[config.mk]
export PLATFORM = asap7
export DESIGN_NAME = timer_alarm_ctrl_flat
export DESIGN_NICKNAME = d
export VERILOG_FILES = /design/src/rtl/timer_alarm_ctrl_if.sv /design/src/rtl/timer_alarm_ctrl.sv /design/src/flat_wrapper.sv
export SDC_FILE = /design/constraint.sdc
export NUM_CORES = 1
export LEC_CHECK = 0
export ABC_AREA = 1
export BUFFER_PORTS_ARGS = -buffer_cell BUFx2_ASAP7_75t_R
export CORE_MARGIN = 1
export CORE_UTILIZATION = 40
export CORNER = WC
export DETAILED_ROUTE_END_ITERATION = 10
export PLACE_DENSITY = 0.7
export SYNTH_ARGS = -nofsm -noshare
export SYNTH_HDL_FRONTEND = slang
export SYNTH_SLANG_ARGS = --single-unit
[constraint.sdc]
# times in ps, capacitances in fF
create_clock -name CLK -period 498 [get_ports CLK]
set_clock_uncertainty 10 [all_clocks]
set_input_delay 24.9 -clock CLK [delete_from_list [all_inputs] [get_ports CLK]]
set_output_delay 24.9 -clock CLK [all_outputs]
set_load 1 [all_outputs]
[src/rtl/timer_alarm_ctrl_if.sv]
// Alarm pin bundle: timer/button inputs and piezo/LED/busy outputs.
interface timer_alarm_ctrl_if;
    logic S;
    logic STOP;
    logic PIEZO;
    logic LED;
    logic BUSY;

    modport master (
        output S,
        output STOP,
        input  PIEZO,
        input  LED,
        input  BUSY
    );

    modport slave (
        input  S,
        input  STOP,
        output PIEZO,
        output LED,
        output BUSY
    );
endinterface

[src/rtl/timer_alarm_ctrl.sv]
// Alarm beeper: beep/gap bursts with pause, stop and optional ring timeout.
// Optional feature macro: ALARM_TIMEOUT_EN (ring timeout of TIMEOUT_S seconds).
module timer_alarm_ctrl #(
    parameter int TONE_HALF = 1,
    parameter int BEEP_MS   = 200,
    parameter int GAP_MS    = 100,
    parameter int BEEPS     = 4,
    parameter int PAUSE_MS  = 500,
    parameter int TIMEOUT_S = 30
) (
    input  logic              CLK,
    input  logic              RESETN,
    timer_alarm_ctrl_if.slave bus
);

    localparam int BG_MAX = (BEEP_MS > GAP_MS) ? BEEP_MS : GAP_MS;
    localparam int PH_MAX = (BG_MAX > PAUSE_MS) ? BG_MAX : PAUSE_MS;
    localparam int PH_W   = $clog2(PH_MAX + 1);
    localparam int BC_W   = $clog2(BEEPS + 1);
    localparam int TN_W   = $clog2(TONE_HALF + 1);

    typedef enum logic [1:0] {
        IDLE,
        BEEP,
        GAP,
        PAUSE
    } state_t;

    state_t state;
    state_t state_n;

    logic            s_d;
    logic            stop_d;
    logic            s_start;
    logic            stop_en;
    logic [PH_W-1:0] ph_cnt;
    logic [BC_W-1:0] beep_cnt;
    logic [TN_W-1:0] tone_cnt;
    logic            beep_inc;
    logic            beep_clr;
    logic            to_hit;
    logic            piezo;
    logic            led;
    logic            busy;

    assign s_start = bus.S & ~s_d;
    assign stop_en = bus.STOP & ~stop_d;

`ifdef ALARM_TIMEOUT_EN
    localparam int TO_MAX = TIMEOUT_S * 1000;
    localparam int TO_W   = $clog2(TO_MAX + 1);

    logic [TO_W-1:0] to_cnt;

    assign to_hit = (state != IDLE) && (to_cnt == TO_W'(TO_MAX - 1));

    always_ff @(posedge CLK or negedge RESETN) begin
        if (!RESETN) begin
            to_cnt <= '0;
        end else if (state == IDLE) begin
            to_cnt <= '0;
        end else begin
            to_cnt <= to_cnt + TO_W'(1);
        end
    end
`else
    assign to_hit = 1'b0;
`endif

    always_comb begin
        state_n  = state;
        beep_inc = 1'b0;
        beep_clr = 1'b0;
        case (state)
            IDLE: begin
                if (s_start && !stop_en) state_n = BEEP;
            end
            BEEP: begin
                if (ph_cnt == PH_W'(BEEP_MS - 1)) begin
                    state_n  = GAP;
                    beep_inc = 1'b1;
                end
            end
            GAP: begin
                if (ph_cnt == PH_W'(GAP_MS - 1)) begin
                    if (beep_cnt < BC_W'(BEEPS)) begin
                        state_n = BEEP;
                    end else begin
                        state_n  = PAUSE;
                        beep_clr = 1'b1;
                    end
                end
            end
            PAUSE: begin
                if (ph_cnt == PH_W'(PAUSE_MS - 1)) state_n = BEEP;
            end
            default: state_n = IDLE;
        endcase
        // Abort has priority over every sequencing transition.
        if (state != IDLE && (stop_en || !bus.S || to_hit)) begin
            state_n = IDLE;
        end
    end

    always_ff @(posedge CLK or negedge RESETN) begin
        if (!RESETN) begin
            state    <= IDLE;
            s_d      <= 1'b0;
            stop_d   <= 1'b0;
            ph_cnt   <= '0;
            beep_cnt <= '0;
            tone_cnt <= '0;
            piezo    <= 1'b0;
            led      <= 1'b0;
            busy     <= 1'b0;
        end else begin
            state  <= state_n;
            s_d    <= bus.S;
            stop_d <= bus.STOP;

            if (state_n != state || state == IDLE) begin
                ph_cnt <= '0;
            end else begin
                ph_cnt <= ph_cnt + PH_W'(1);
            end

            if (state == IDLE || beep_clr) begin
                beep_cnt <= '0;
            end else if (beep_inc) begin
                beep_cnt <= beep_cnt + BC_W'(1);
            end

            // Tone starts high on beep entry, then flips every TONE_HALF cycles.
            if (state_n != BEEP) begin
                piezo    <= 1'b0;
                tone_cnt <= '0;
            end else if (state != BEEP) begin
                piezo    <= 1'b1;
                tone_cnt <= '0;
            end else if (tone_cnt == TN_W'(TONE_HALF - 1)) begin
                piezo    <= ~piezo;
                tone_cnt <= '0;
            end else begin
                tone_cnt <= tone_cnt + TN_W'(1);
            end

            led  <= (state_n == BEEP);
            busy <= (state_n != IDLE);
        end
    end

    assign bus.PIEZO = piezo;
    assign bus.LED   = led;
    assign bus.BUSY  = busy;

endmodule

[src/flat_wrapper.sv]
// flat-port wrapper written by rule: the top's interface ports become plain ports
module timer_alarm_ctrl_flat 
#(
    parameter int TONE_HALF = 1,
    parameter int BEEP_MS   = 200,
    parameter int GAP_MS    = 100,
    parameter int BEEPS     = 4,
    parameter int PAUSE_MS  = 500,
    parameter int TIMEOUT_S = 30
)
  (CLK, RESETN, bus_S, bus_STOP, bus_PIEZO, bus_LED, bus_BUSY);
  timer_alarm_ctrl_if bus_i ();
  input  logic CLK;
  input  logic RESETN;
  input wire logic [$bits(bus_i.S)-1:0] bus_S;
  input wire logic [$bits(bus_i.STOP)-1:0] bus_STOP;
  output wire logic [$bits(bus_i.PIEZO)-1:0] bus_PIEZO;
  output wire logic [$bits(bus_i.LED)-1:0] bus_LED;
  output wire logic [$bits(bus_i.BUSY)-1:0] bus_BUSY;
  assign bus_i.S = bus_S;
  assign bus_i.STOP = bus_STOP;
  assign bus_PIEZO = bus_i.PIEZO;
  assign bus_LED = bus_i.LED;
  assign bus_BUSY = bus_i.BUSY;
  timer_alarm_ctrl #(.TONE_HALF(TONE_HALF), .BEEP_MS(BEEP_MS), .GAP_MS(GAP_MS), .BEEPS(BEEPS), .PAUSE_MS(PAUSE_MS), .TIMEOUT_S(TIMEOUT_S)) u_core (.CLK(CLK), .RESETN(RESETN), .bus(bus_i));
endmodule
[asap7_excerpts/config.mk]
# Some lines of asap7/config.mk
# A value set with ?= is a default, which the design's own settings replace.
export DONT_USE_CELLS          = *x1p*_ASAP7* *xp*_ASAP7*
export DONT_USE_CELLS          += SDF* ICG*
export IO_PLACER_H             ?= M4
export IO_PLACER_V             ?= M5
export PLACE_DENSITY ?= 0.60
export MIN_ROUTING_LAYER       ?= M2
export MIN_CLK_ROUTING_LAYER   ?= M4
export MAX_ROUTING_LAYER       ?= M7
[asap7_excerpts/tech.lef]
# Some lines of asap7/lef/asap7_tech_1x_201209.lef
LAYER M1
  TYPE ROUTING ;
  DIRECTION VERTICAL ;
  PITCH 0.036 ;
  WIDTH 0.018 ;
END M1
LAYER M2
  TYPE ROUTING ;
  DIRECTION HORIZONTAL ;
  WIDTH 0.018 ;
  PITCH 0.045 0.036 ;
END M2
LAYER M3
  TYPE ROUTING ;
  DIRECTION VERTICAL ;
  PITCH 0.036 ;
  WIDTH 0.018 ;
END M3
LAYER M4
  TYPE ROUTING ;
  DIRECTION HORIZONTAL ;
  PITCH 0.048 ;
  WIDTH 0.024 ;
END M4
LAYER M5
  TYPE ROUTING ;
  DIRECTION VERTICAL ;
  PITCH 0.048 ;
  WIDTH 0.024 ;
END M5
LAYER M6
  TYPE ROUTING ;
  DIRECTION HORIZONTAL ;
  PITCH 0.064 ;
  WIDTH 0.032 ;
END M6
LAYER M7
  TYPE ROUTING ;
  DIRECTION VERTICAL ;
  PITCH 0.064 ;
  WIDTH 0.032 ;
  TYPE ROUTING ;
  DIRECTION VERTICAL ;
END M7
# Some lines of asap7/lef/asap7sc7p5t_28_R_1x_220121a.lef
SITE asap7sc7p5t
  CLASS CORE ;
  SIZE 0.054 BY 0.270 ;
END asap7sc7p5t
[asap7_excerpts/setRC.tcl]
# Some lines of asap7/setRC.tcl
# kohm/um and fF/um, for estimates until the routed wires are extracted.
set_layer_rc -layer M2 -resistance 4.62311E-02 -capacitance 1.84542E-01
set_layer_rc -layer M3 -resistance 3.63251E-02 -capacitance 1.53955E-01
set_layer_rc -layer M4 -resistance 2.03083E-02 -capacitance 1.89434E-01
set_layer_rc -layer M5 -resistance 1.93005E-02 -capacitance 1.71593E-01
set_layer_rc -layer M6 -resistance 1.18619E-02 -capacitance 1.76146E-01
set_layer_rc -layer M7 -resistance 1.25311E-02 -capacitance 1.47030E-01
set_wire_rc -signal -resistance 3.23151E-02 -capacitance 1.73323E-01
set_wire_rc -clock -resistance 5.13971E-02 -capacitance 1.44549E-01
[asap7_excerpts/cells.lib]
/* An excerpt, not the whole library; the values are those that the flow read. It holds, for a
   selection of cell families, the type with the most instances after synthesis (run 1). Some cells
   of the worst setup path after layout (run 1) are included. Some of that path's arcs have their
   delay table, with only the index points near the path's slews and loads. Where several tables fit
   an arc's edges, the slowest sets its delay; tables that set no delay on this path are left out.
   Further tables are examples, with their first few index points only. All files have the units and
   conditions of the first. Other cells, attributes and tables are omitted. */
/* asap7/lib/NLDM/asap7sc7p5t_AO_RVT_SS_nldm_211120.lib.gz */
library (asap7sc7p5t_AO_RVT_SS_nldm_211120) {
  delay_model : table_lookup;
  capacitive_load_unit (1,ff);
  leakage_power_unit : "1pW";
  time_unit : "1ps";
  voltage_unit : "1V";
  nom_temperature : 100;
  nom_voltage : 0.63;
  operating_conditions (PVT_0P63V_100C) {
    process : 1;
    temperature : 100;
    voltage : 0.63;
  }
  lu_table_template (delay_template_7x7_x1) {
    variable_1 : input_net_transition;
    variable_2 : total_output_net_capacitance;
  }
  cell (AOI21x1_ASAP7_75t_R) {
    area : 0.11664;
    pin (Y) {
      direction : output;
      function : "(!A1 * !B) + (!A2 * !B)";
      timing () {
        related_pin : "A2";
        timing_sense : negative_unate;
        timing_type : combinational;
        cell_rise (delay_template_7x7_x1) {
          index_1 ("20, 40");
          index_2 ("0.36, 0.72, 1.44");
          values ( \
            "16.424, 18.8221, 23.4439", \
            "19.9613, 22.8421, 28.1972" \
          );
        }
      }
    }
    pin (A1) {
      direction : input;
      capacitance : 1.02945;
    }
    pin (A2) {
      direction : input;
      capacitance : 0.885352;
    }
    pin (B) {
      direction : input;
      capacitance : 1.06635;
    }
  }
}
/* asap7/lib/NLDM/asap7sc7p5t_INVBUF_RVT_SS_nldm_220122.lib.gz */
library (asap7sc7p5t_INVBUF_RVT_SS_nldm_211120) {
  cell (INVx1_ASAP7_75t_R) {
    area : 0.04374;
    leakage_power () {
      value : 707.158;
    }
    pin (Y) {
      direction : output;
      function : "!A";
    }
    pin (A) {
      direction : input;
      capacitance : 0.578766;
    }
  }
}
/* asap7/lib/NLDM/asap7sc7p5t_SEQ_RVT_SS_nldm_220123.lib */
library (asap7sc7p5t_SEQ_RVT_SS_nldm_220123) {
  lu_table_template (delay_template_7x7) {
    variable_1 : input_net_transition;
    variable_2 : total_output_net_capacitance;
  }
  power_lut_template (passive_power_template_7x1) {
    variable_1 : input_transition_time;
  }
  cell (DFFASRHQNx1_ASAP7_75t_R) {
    area : 0.37908;
    leakage_power () {
      value : 4004.39;
    }
    pin (QN) {
      direction : output;
      function : "IQN";
      timing () {
        related_pin : "CLK";
        timing_sense : non_unate;
        timing_type : rising_edge;
        cell_fall (delay_template_7x7) {
          index_1 ("40, 80");
          index_2 ("1.44, 2.88, 5.76");
          values ( \
            "102.134, 116.347, 136.878", \
            "113.186, 127.4, 147.952" \
          );
        }
      }
    }
    pin (CLK) {
      direction : input;
      capacitance : 0.433982;
      internal_power () {
        when : "(!D * !RESETN * !SETN * !QN)";
        rise_power (passive_power_template_7x1) {
          index_1 ("5, 10");
          values ( \
            "0.212268, 0.210696" \
          );
        }
      }
    }
    pin (D) {
      direction : input;
      capacitance : 0.527811;
    }
    pin (RESETN) {
      direction : input;
      capacitance : 0.704025;
    }
    pin (SETN) {
      direction : input;
      capacitance : 1.02641;
    }
    ff (IQN,IQNN) {
      clear : "!SETN";
      clocked_on : "CLK";
      next_state : "!D";
      preset : "!RESETN";
    }
  }
}
/* asap7/lib/NLDM/asap7sc7p5t_SIMPLE_RVT_SS_nldm_211120.lib.gz */
library (asap7sc7p5t_SIMPLE_RVT_SS_nldm_211120) {
  lu_table_template (delay_template_7x7_x1) {
    variable_1 : input_net_transition;
    variable_2 : total_output_net_capacitance;
  }
  power_lut_template (power_template_7x7_x1) {
    variable_1 : input_transition_time;
    variable_2 : total_output_net_capacitance;
  }
  cell (AND2x2_ASAP7_75t_R) {
    area : 0.08748;
    pin (Y) {
      direction : output;
      function : "(A * B)";
      timing () {
        related_pin : "A";
        timing_sense : positive_unate;
        timing_type : combinational;
        cell_fall (delay_template_7x7_x1) {
          index_1 ("40, 80, 160, 320");
          index_2 ("1.44, 2.88, 5.76");
          values ( \
            "42.3114, 47.0452, 55.0957", \
            "54.4402, 59.4088, 67.629", \
            "70.7507, 76.2048, 84.874", \
            "92.7815, 98.9218, 108.398" \
          );
        }
      }
    }
    pin (A) {
      direction : input;
      capacitance : 0.447496;
    }
    pin (B) {
      direction : input;
      capacitance : 0.490388;
    }
  }
  cell (NAND2x1_ASAP7_75t_R) {
    area : 0.08748;
    leakage_power () {
      value : 1019.9;
    }
    pin (Y) {
      direction : output;
      function : "(!A) + (!B)";
    }
    pin (A) {
      direction : input;
      capacitance : 0.924899;
    }
    pin (B) {
      direction : input;
      capacitance : 0.924444;
    }
  }
  cell (NAND3x1_ASAP7_75t_R) {
    area : 0.16038;
    pin (Y) {
      direction : output;
      function : "(!A) + (!B) + (!C)";
      timing () {
        related_pin : "A";
        timing_sense : negative_unate;
        timing_type : combinational;
        cell_rise (delay_template_7x7_x1) {
          index_1 ("20, 40");
          index_2 ("0.72, 1.44, 2.88, 5.76");
          values ( \
            "19.3449, 24.2808, 33.9947, 52.8632", \
            "25.4703, 31.375, 41.0953, 60.2667" \
          );
        }
      }
    }
    pin (A) {
      direction : input;
      capacitance : 1.2053;
    }
    pin (B) {
      direction : input;
      capacitance : 1.17111;
    }
    pin (C) {
      direction : input;
      capacitance : 1.11928;
    }
  }
  cell (NOR3x1_ASAP7_75t_R) {
    area : 0.16038;
    leakage_power () {
      value : 1710.42;
    }
    pin (Y) {
      direction : output;
      function : "(!A * !B * !C)";
      timing () {
        related_pin : "A";
        timing_sense : negative_unate;
        timing_type : combinational;
        cell_rise (delay_template_7x7_x1) {
          index_1 ("40, 80");
          index_2 ("0.72, 1.44");
          values ( \
            "21.2612, 27.4077", \
            "25.4342, 33.4728" \
          );
        }
      }
      internal_power () {
        related_pin : "C";
        rise_power (power_template_7x7_x1) {
          index_1 ("5, 10, 20");
          index_2 ("0.72, 1.44");
          values ( \
            "0.451113, 0.451246", \
            "0.449925, 0.450946", \
            "0.447757, 0.449016" \
          );
        }
      }
    }
    pin (A) {
      direction : input;
      capacitance : 1.23665;
    }
    pin (B) {
      direction : input;
      capacitance : 1.19875;
    }
    pin (C) {
      direction : input;
      capacitance : 1.15363;
    }
  }
  cell (XOR2x2_ASAP7_75t_R) {
    area : 0.16038;
    pin (Y) {
      direction : output;
      function : "(A * !B) + (!A * B)";
      timing () {
        related_pin : "A";
        timing_sense : positive_unate;
        timing_type : combinational;
        when : "!B";
        cell_fall (delay_template_7x7_x1) {
          index_1 ("20, 40, 80, 160");
          index_2 ("11.52, 23.04");
          values ( \
            "73.9917, 102.651", \
            "80.3782, 109.038", \
            "91.9969, 120.786", \
            "109.014, 137.993" \
          );
        }
      }
    }
    pin (A) {
      direction : input;
      capacitance : 0.847255;
    }
    pin (B) {
      direction : input;
      capacitance : 0.901156;
    }
  }
}
The excerpt's cells in the synthesized netlist (run 1)
{"lib_cell": "DFFASRHQNx1", "n": 19, "area_um2": 7.203}
{"lib_cell": "INVx1", "n": 17, "area_um2": 0.744}
{"lib_cell": "NAND2x1", "n": 13, "area_um2": 1.137}
{"lib_cell": "NOR3x1", "n": 9, "area_um2": 1.443}
{"lib_cell": "AND2x2", "n": 7, "area_um2": 0.612}
{"lib_cell": "NAND3x1", "n": 6, "area_um2": 0.962}
{"lib_cell": "XOR2x2", "n": 5, "area_um2": 0.802}
{"lib_cell": "AOI21x1", "n": 5, "area_um2": 0.583}
{"lib_cell": "types not in the excerpt (13)", "n": 44, "area_um2": 4.461}
{"lib_cell": "total", "n": 125, "area_um2": 17.948}

Slew, load and delay along the final worst setup path (run 1)
Extracted parasitics: loads include the wires, and delays are computed at the effective capacitance, not at the whole load.
{"block": "layout_launch", "path_kind": "register to register", "launch_clock_arrival_ps": 68.6}
{"lib_cell": "DFFASRHQNx1", "arc": "CLK to QN", "edges": "rise to fall", "input_wire_delay_ps": 0.0, "in_slew_ps": 55.1, "fanout": 6, "load_fF": 5.71, "arc_delay_ps": 140.4, "t_out_ps": 209.0}
{"lib_cell": "AND2x2", "arc": "A to Y", "edges": "fall to fall", "input_wire_delay_ps": 0.5, "in_slew_ps": 88.3, "fanout": 2, "load_fF": 2.61, "arc_delay_ps": 60.1, "t_out_ps": 269.6}
{"lib_cell": "NAND3x1", "arc": "A to Y", "edges": "fall to rise", "input_wire_delay_ps": 0.2, "in_slew_ps": 23.6, "fanout": 2, "load_fF": 2.22, "arc_delay_ps": 30.7, "t_out_ps": 300.4}
{"lib_cell": "NOR2x1", "arc": "B to Y", "edges": "rise to fall", "input_wire_delay_ps": 0.3, "in_slew_ps": 54.0, "fanout": 2, "load_fF": 1.82, "arc_delay_ps": 31.5, "t_out_ps": 332.1}
{"lib_cell": "AOI21x1", "arc": "A2 to Y", "edges": "fall to rise", "input_wire_delay_ps": 0.2, "in_slew_ps": 39.9, "fanout": 1, "load_fF": 1.24, "arc_delay_ps": 26.7, "t_out_ps": 359.0}
{"lib_cell": "OAI21x1", "arc": "A1 to Y", "edges": "rise to fall", "input_wire_delay_ps": 0.1, "in_slew_ps": 36.9, "fanout": 4, "load_fF": 3.14, "arc_delay_ps": 29.7, "t_out_ps": 388.8}
{"lib_cell": "XOR2x2", "arc": "A to Y", "edges": "fall to fall", "input_wire_delay_ps": 0.2, "in_slew_ps": 41.2, "fanout": 9, "load_fF": 12.75, "arc_delay_ps": 82.8, "t_out_ps": 471.8}
{"lib_cell": "NOR3x1", "arc": "A to Y", "edges": "fall to rise", "input_wire_delay_ps": 2.6, "in_slew_ps": 78.0, "fanout": 1, "load_fF": 0.71, "arc_delay_ps": 25.1, "t_out_ps": 499.5}
{"block": "layout_path_end", "arrival_time_ps": 499.5, "required_ps": 526.3, "slack_ps": 26.7}

==> flow_metrics.py, run 1 <==
metrics = {
    "run_status": {
        "status": "complete, no violations",
    },
    "timing": {
        "setup_tns_ps": 0,
        "slew_headroom_pct": 60.9,
        "period_share_pct": 94.6,
        "setup_ws_ps": 26.7,
        "rsz0062_at_grt": "false",
        "slew_violations": 0,
        "fmax_ghz": 2.12,
        "finalSetupViolCount": 0,
        "tightestPinTransition_ps": 125,
        "hold_viol": 0,
        "period_needed_ps": 471,
    },
    "floorplanning": {
        "io_pins": 7,
        "fp.dieArea_um2": 75.7,
        "dieHeight_um": 8.70,
        "start_util_pct": 41.7,
        "fp.coreArea_um2": 43.0,
        "row_count": 24,
        "die_w_um": 8.70,
    },
    "place": {
        "pre_cts_ws_ps": 30.7,
        "place_area_um2": 20.5,
        "gp_congestion": 0.476,
        "io_buffers": 6,
        "hpwl_um": 208,
        "dp_cells": 196,
    },
    "global_route": {
        "grt_pass1_vias": 1074,
        "gr-total-overflow": 0,
        "grt_pass1_wl_um": 456,
        "grt_max_degree": 20,
        "grt_usage_pct": 4.65,
    },
    "drt": {
        "remaining_drc_errors": 0,
        "m3_length_um": 135,
        "ant_nets": 0,
        "drtIter0Drc": 16,
        "first_pass_iters": 2,
        "via_per_inst": 5.32,
        "route.layer.m2.wl_um": 108,
        "drt_wl_total_um": 265,
        "route.m4.wl_um": 13,
        "wl_per_cell_um": 1.27,
        "vias": 1111,
    },
    "clock_network": {
        "clkTransAtPathRegs_ps": 55,
        "cts_max_level": 1,
        "clock_path_buffers": 2,
        "cts-root-buf": "BUFx2",
        "post-cts-setup-buffers": 0,
        "clk_latency_ps": 70,
        "cts_resized": 0,
        "clkSinkCount": 19,
        "cts_tree": "built",
        "cts_buffers": 3,
    },
    "critical_path": {
        "r2r.worst_path.cells": 7,
        "path_max_fanout": 9,
        "criticalPathCategory": "register to register",
        "critical_path_arrival_ps": 500,
        "ff2ff_setup_slack_ps": 27,
        "cp-end-kind": "register",
        "critical_path_required_ps": 526,
        "start_kind": "register",
    },
    "final_layout": {
        "utilization_pct": 50.1,
        "syn2layout_area_growth_pct": 20.1,
        "finalNonFillerCells": 209,
        "final_area_um2": 21.5,
        "layout-drive-gt1-share_pct": 28.6,
        "diodes": 0,
        "finalNetCount": 166,
    },
    "logic_synthesis": {
        "synth.most_common_cell": "DFFASRHQNx1",
        "yosys_warnings": 1,
        "async_flop_share_pct": 100,
        "ys_ff_latch": 19,
        "synth.area.top_cells": "DFFASRHQNx1 40%, NOR3x1 8.0%, NAND2x1 6.3%",
        "ys_top_cells_by_count": "19 x DFFASRHQNx1, 17 x INVx1, 13 x NAND2x1, 9 x NOR2x1, 9 x NOR3x1",
        "netlist_instances": 125,
        "syn_area_per_cell_um2": 0.144,
        "ys_types": 21,
        "synth_seq_area_share_pct": 40.1,
        "synth_top_area_cell": "DFFASRHQNx1",
        "ys.flop_type": "DFFASRHQNx1",
        "synth_area_um2": 17.9,
        "synth_top_area_share_pct": 40.1,
    },
    "min_path": {
        "whs_path_depth": 4,
        "hp-class": "primary input to register",
    },
    "pwr": {
        "switchingPower_uw": 40.6,
        "power_density_mw_per_mm2": 4620,
        "ir_worst_vdd_mv": 1.23,
        "pwr-share-seq_pct": 36.1,
        "clockPowerShare_pct": 22.9,
        "sw_frac_of_total_pct": 40.8,
        "power_frac_comb_pct": 41.0,
        "power.leakage_nw": 197,
        "cell_internal_pwr_uw": 58.8,
    },
    "run": {
        "drv_cap": 0,
    },
}
==> cell families after synthesis <==
| kind of cell | share of synthesized area (%) |
|---|---|
| compound gates | 10.8 |
| xor+xnor | 6.26 |
| buf+inv | 6.26 |
| flops | 40.1 |
| other cells | 0.244 |
| simple gates | 36.3 |
==> final cells by class <==
type                            count  area (µm²)
Timing Repair Buffer               18        1.31
Sequential cell                    19        7.20
Clock buffer                        4       0.423
Inverter                           18       0.802
Fill cell                         228        21.5
Tie cell                           19       0.831
Tap cell                           48        1.40
Multi-Input combinational cell     83        9.58
==> through the flow <==
step                      hold WS [ps]  total power [mW]
after floorplan                  -13.3            0.0700
after global placement            23.8            0.0764
after detailed placement          24.1            0.0769
after CTS                         15.8            0.0999
after global routing              12.8             0.103
final                             17.4            0.0995
==> sequential cells by signal (all words and copies together) (netlist names) <==
| name | flops |
|---|---|
| u_core.ph_cnt | 9 |
| u_core.stop_d | 1 |
| u_core.bus.LED | 1 |
| u_core.beep_cnt | 3 |
| u_core.s_d | 1 |
| u_core.bus.PIEZO | 1 |
| u_core.state | 2 |
| u_core.bus.BUSY | 1 |
==> critical path, stage by stage (launching register included) <==
cell	delay (ps)
DFFASRHQNx1	140
AND2x2	60
NAND3x1	31
NOR2x1	31
AOI21x1	27
OAI21x1	30
XOR2x2	83
NOR3x1	25
==> final timing paths <==
path	startpoint	to
worst max-delay path	u_core.ph_cnt[4]$_DFF_PN0_	u_core.ph_cnt[6]$_DFF_PN0_
max in group asynchronous	RESETN	u_core.ph_cnt[7]$_DFF_PN0_
worst max register to register	u_core.ph_cnt[4]$_DFF_PN0_	u_core.ph_cnt[6]$_DFF_PN0_
worst min register to register	u_core.bus.PIEZO$_DFF_PN0_	u_core.bus.PIEZO$_DFF_PN0_
min in group asynchronous	RESETN	u_core.s_d$_DFF_PN0_
worst min-delay path	bus_S	u_core.s_d$_DFF_PN0_
==> power groups by stage <==
stage	clock, mW	combinational [mW]	sequential (mW)
after detailed placement	0	0.0402	0.0367
final	0.0228	0.0408	0.0360
after CTS	0.0228	0.0412	0.0359
after global routing	0.0237	0.0432	0.0362
after global placement	0	0.0398	0.0366
after floorplan	0	0.0355	0.0345
==> placed cells by master (no fill, tap or decap), drive strengths merged <==
cell type,count
NAND3,6
BUF,22
NAND2,17
XOR2,5
INV,18
OAI21,6
OR3,3
NOR2,11
AND2,7
OA21,3
AO21,4
AND3,5
NOR3,9
XNOR2,2
AOI21,5
TIEHI,19
DFFASRHQN,19
==> metal layers <==
metal / track usage [%] / vias to the layer above / share of wire, %
M3: 9.70 / 36 / 51
M1: - / 445 / -
M5: 2.09 / 0 / 3.0
M7: 0 / - / 0
M6: 0 / 0 / 0
M2: 9.75 / 623 / 41
M4: 1.03 / 7 / 4.9
==> what timing repair did <==
action	in CTS	in global routing
endpoints found under the hold margin	21	0
setup endpoints to repair	0	0
hold buffers	9	0
No activity file was read; power rests on OpenSTA's default activity.
==> run 2: changes to the inputs <==
CORE_MARGIN = 1.5   (was 1)
==> flow_metrics.py, run 2 (synthesis gave the netlist of run 1 again) <==
metrics = {
    "run_status": {
        "status": "complete, no violations",
    },
    "timing": {
        "tightestPinTransition_ps": 132,
        "setup_tns_ps": 0,
        "slew_violations": 0,
        "period_share_pct": 93.4,
        "slew_headroom_pct": 58.6,
        "fmax_ghz": 2.15,
        "finalSetupViolCount": 0,
        "period_needed_ps": 465,
        "rsz0062_at_grt": "false",
        "holdWs_ps": 16.8,
        "hold_viol": 0,
    },
    "floorplanning": {
        "row_count": 24,
        "fp.coreArea_um2": 43.0,
        "io_pins": 7,
        "start_util_pct": 41.7,
        "fp.dieArea_um2": 94.1,
        "die_w_um": 9.70,
        "dieHeight_um": 9.70,
    },
    "drt": {
        "drtIter0Drc": 21,
        "drt_wl_total_um": 275,
        "vias": 1148,
        "remaining_drc_errors": 0,
        "ant_nets": 0,
        "wl_per_cell_um": 1.32,
        "via_per_inst": 5.49,
        "first_pass_iters": 2,
    },
    "clock_network": {
        "cts-root-buf": "BUFx2",
        "clkTransAtPathRegs_ps": 55,
        "clk_latency_ps": 69,
        "cts_tree": "built",
        "clkSinkCount": 19,
        "post-cts-setup-buffers": 0,
        "clock_path_buffers": 2,
        "cts_resized": 0,
        "cts_max_level": 1,
        "cts_buffers": 3,
        "hold_buffers": 9,
    },
    "pwr": {
        "ir_worst_vdd_mv": 1.18,
        "power.leakage_nw": 197,
        "power_density_mw_per_mm2": 4630,
    },
    "critical_path": {
        "critical_path_arrival_ps": 493,
        "critical_path_required_ps": 526,
        "r2r-end": "u_core.ph_cnt[8]$_DFF_PN0_",
        "start_kind": "register",
        "cp-end-kind": "register",
        "criticalPathCategory": "register to register",
        "rr_startpoint": "u_core.ph_cnt[5]$_DFF_PN0_",
        "r2r.worst_path.cells": 7,
        "startpoint": "u_core.ph_cnt[5]$_DFF_PN0_",
        "path_max_fanout": 9,
        "ff2ff_setup_slack_ps": 33,
    },
    "global_route": {
        "grt_usage_pct": 3.89,
        "gr-total-overflow": 0,
        "grt_pass1_wl_um": 491,
        "grt_max_degree": 20,
        "grt_pass1_vias": 1122,
    },
    "final_layout": {
        "reg.largest.list": "u_core.ph_cnt (9), u_core.beep_cnt (3), u_core.state (2)",
        "largest_reg_flops": 9,
        "top_register": "u_core.ph_cnt",
        "finalNetCount": 166,
        "final_cell_mix": "21 x BUFx2, 19 x DFFASRHQNx1, 19 x TIEHIx1",
        "layout-drive-gt1-share_pct": 28.6,
        "layout_commonest_cell": "BUFx2",
        "diodes": 0,
        "utilization_pct": 50.1,
        "syn2layout_area_growth_pct": 20.1,
    },
    "min_path": {
        "min-delay-start": "bus_S",
        "whs_path_depth": 4,
        "hp-class": "primary input to register",
        "hold_end": "u_core.s_d$_DFF_PN0_",
    },
    "place": {
        "io_buffers": 6,
        "gp_congestion": 0.490,
        "hpwl_um": 205,
    },
    "run": {
        "drv_cap": 0,
    },
}
==> run 2: cell counts in the layout (fill, tap and decap cells not counted) <==
Identical to the previous run, type by type.
==> run 2: layer usage <==
| layer | up-vias | track usage, % | share of wire (%) | routed length (µm) |
|---|---|---|---|---|
| M4 | 6 | 0.671 | 4.7 | 13 |
| M5 | 0 | 1.78 | 2.5 | 7 |
| M1 | 445 | - | - | - |
| M3 | 36 | 8.18 | 53 | 147 |
| M6 | 0 | 0 | 0 | 0 |
| M7 | - | 0 | 0 | 0 |
| M2 | 661 | 8.15 | 39 | 107 |
==> run 2: power breakdown <==
| part | internal (mW) | leakage (nW) | switching, mW | total, mW |
|---|---|---|---|---|
| Sequential | 0.0309 | 37.7 | 0.00357 | 0.0346 |
| Clock | 0.0114 | 7.07 | 0.0114 | 0.0229 |
| Combinational | 0.0163 | 152 | 0.0259 | 0.0424 |
==> run 2: worst max-delay path by stage <==
stage	endpoint	slack, ps
after floorplan	u_core.ph_cnt[0]$_DFF_PN0_	68
after global placement	u_core.ph_cnt[8]$_DFF_PN0_	49
after detailed placement	u_core.ph_cnt[8]$_DFF_PN0_	39
after CTS	u_core.ph_cnt[8]$_DFF_PN0_	32
after global routing	u_core.ph_cnt[8]$_DFF_PN0_	13
final	u_core.ph_cnt[8]$_DFF_PN0_	33
==> run 2: worst max-delay path, cell delays in order (launching register included) <==
cell and delay (ps):
DFFASRHQNx1 139, NOR2x1 43, NAND3x1 44, NOR2x1 29, AOI21x1 25, OAI21x1 30, XOR2x2 83, NOR3x1 27
==> run 2: metrics by stage <==
stage / std cells / worst slack (ps) / total power, mW / area, µm²
3_5_place_dp: 196 / 39.0 / 0.0769 / 20.5
2_1_floorplan: 143 / 68.1 / 0.0700 / 18.7
3_3_place_gp: 196 / 49.2 / 0.0763 / 20.5
6_report: 209 / 32.9 / 0.0998 / 21.5
4_1_cts: 209 / 32.2 / 0.100 / 21.5
5_1_grt: 209 / 12.6 / 0.104 / 21.5
==> run 2: cell type report <==
class	instances	area, µm²
fill	217	21.5
clock buffer	4	0.423
sequential	19	7.20
multi-input combinational	83	9.58
timing repair buffer	18	1.31
tie	19	0.831
tap	48	1.40
inverter	18	0.802
==> run 3: changes to the inputs <==
CELL_PAD_IN_SITES_DETAIL_PLACEMENT = 0   (was unset)
CELL_PAD_IN_SITES_GLOBAL_PLACEMENT = 1   (was unset)
PLACE_DENSITY = 0.8   (was 0.7)
==> flow_metrics.py, run 3 (synthesis gave the netlist of run 1 again) <==
metrics = {
    "clock_network": {
        "cts_max_level": 1,
        "cts_buffers": 3,
        "cts_tree": "built",
        "clkTransAtPathRegs_ps": 56,
        "clock_path_buffers": 2,
        "cts-root-buf": "BUFx2",
        "post-cts-setup-buffers": 0,
        "clkSinkCount": 19,
        "clk_latency_ps": 70,
    },
    "final_layout": {
        "finalNetCount": 166,
        "utilization_pct": 50.1,
        "fillers": 217,
        "final_cell_mix": "21 x BUFx2, 19 x DFFASRHQNx1, 19 x TIEHIx1",
        "largest_reg_flops": 9,
        "layout-drive-gt1-share_pct": 28.6,
        "layout_commonest_cell": "BUFx2",
        "top_register": "u_core.ph_cnt",
        "diodes": 0,
        "reg.largest.list": "u_core.ph_cnt (9), u_core.beep_cnt (3), u_core.state (2)",
        "syn2layout_area_growth_pct": 20.1,
    },
    "drt": {
        "vias": 1136,
        "wl_per_cell_um": 1.29,
        "first_pass_iters": 2,
        "remaining_drc_errors": 0,
        "ant_nets": 0,
        "via_per_inst": 5.44,
        "drtIter0Drc": 24,
        "drt_wl_total_um": 270,
    },
    "global_route": {
        "grt_usage_pct": 3.74,
        "grt_pass1_vias": 1033,
        "grt_pass1_wl_um": 474,
        "grt_max_degree": 20,
        "gr-total-overflow": 0,
    },
    "critical_path": {
        "cp_num_buf_inv": 0,
        "cp.depth": 7,
        "rr_startpoint": "u_core.ph_cnt[4]$_DFF_PN0_",
        "r2r-end": "u_core.ph_cnt[2]$_DFF_PN0_",
        "cp-end-kind": "register",
        "slowest_stage": "DFFASRHQNx1",
        "startpoint": "u_core.ph_cnt[4]$_DFF_PN0_",
        "cp_slowest_stage_delay_ps": 138,
        "path_max_fanout": 9,
        "crit_chain": "AND2x2, NAND3x1, NOR2x1, AOI21x1, OAI21x1, XOR2x2, NOR3x1",
        "endpoint": "u_core.ph_cnt[2]$_DFF_PN0_",
        "critPathTopFamily": "simple AND/OR/NAND/NOR gates",
        "criticalPathCategory": "register to register",
        "r2r.worst_path.cells": 7,
        "critical_path_arrival_ps": 492,
        "critical_path_required_ps": 527,
        "start_kind": "register",
        "ff2ff_setup_slack_ps": 35,
    },
    "place": {
        "hpwl_um": 212,
        "io_buffers": 6,
        "gp_congestion": 0.493,
        "pre_cts_ws_ps": 37.7,
    },
    "timing": {
        "period_needed_ps": 463,
        "slew_violations": 0,
        "tightestPinTransition_ps": 125,
        "period_share_pct": 92.9,
        "slew_headroom_pct": 60.8,
        "setup_tns_ps": 0,
        "fmax_ghz": 2.16,
        "rsz0062_at_grt": "false",
        "finalSetupViolCount": 0,
        "holdWs_ps": 16.2,
        "hold_viol": 0,
        "setup_ws_ps": 35.3,
    },
    "run": {
        "drv_cap": 0,
    },
    "floorplanning": {
        "row_count": 24,
        "dieHeight_um": 9.70,
        "start_util_pct": 41.7,
        "fp.dieArea_um2": 94.1,
        "die_w_um": 9.70,
        "io_pins": 7,
        "fp.coreArea_um2": 43.0,
    },
    "pwr": {
        "ir_worst_vdd_mv": 1.09,
        "power_density_mw_per_mm2": 4610,
        "power_uw": 99.4,
        "power.leakage_nw": 197,
    },
    "min_path": {
        "hp-class": "primary input to register",
        "min-delay-start": "bus_S",
    },
    "run_status": {
        "status": "complete, no violations",
    },
}
## run 3: layout make-up
type | count | area, µm² | share of cell area [%]
clock buffer | 4 | 0.423 | 1.96
inverter | 18 | 0.802 | 3.72
multi-input combinational | 83 | 9.58 | 44.5
sequential | 19 | 7.20 | 33.4
tap | 48 | 1.40 | 6.50
tie | 19 | 0.831 | 3.86
timing repair buffer | 18 | 1.31 | 6.09
## run 3: worst min path at each step
| stage | cells after the start | endpoint |
|---|---|---|
| after floorplan | 0 | u_core.beep_cnt[0]$_DFFE_PN0P_ |
| after global placement | 1 | u_core.s_d$_DFF_PN0_ |
| after detailed placement | 1 | u_core.stop_d$_DFF_PN0_ |
| after CTS | 4 | u_core.stop_d$_DFF_PN0_ |
| after global routing | 4 | u_core.s_d$_DFF_PN0_ |
| final | 4 | u_core.s_d$_DFF_PN0_ |
## run 3: stage by stage
step | instances | area, µm²
after global routing | 209 | 21.5
after floorplan | 143 | 18.7
final | 209 | 21.5
after detailed placement | 196 | 20.5
after global placement | 196 | 20.5
after CTS | 209 | 21.5
## run 3: power by group
| part | total [mW] | switching [mW] | internal, mW | leakage, nW |
|---|---|---|---|---|
| logic | 0.0420 | 0.0256 | 0.0163 | 152 |
| clock network | 0.0226 | 0.0111 | 0.0114 | 7.07 |
| registers | 0.0349 | 0.00387 | 0.0310 | 37.7 |
| total | 0.0994 | 0.0406 | 0.0587 | 197 |
## run 3: worst register-to-register path: stages, from the launching register on
cell         delay [ps]
DFFASRHQNx1         138
AND2x2               61
NAND3x1              30
NOR2x1               30
AOI21x1              25
OAI21x1              29
XOR2x2               82
NOR3x1               29
## run 3: timing repair
item | in CTS | in global routing
endpoints found under the hold margin | 21 | 0
gates resized for setup | 0 | 0
hold buffers | 9 | 0
## run 3: per-layer routing
| metal | global-route usage, % | routed length, µm |
|---|---|---|
| M7 | 0 | 0 |
| M6 | 0 | 0 |
| M2 | 8.21 | 105 |
| M4 | 0.838 | 15 |
| M5 | 1.21 | 6 |
| M3 | 7.76 | 143 |
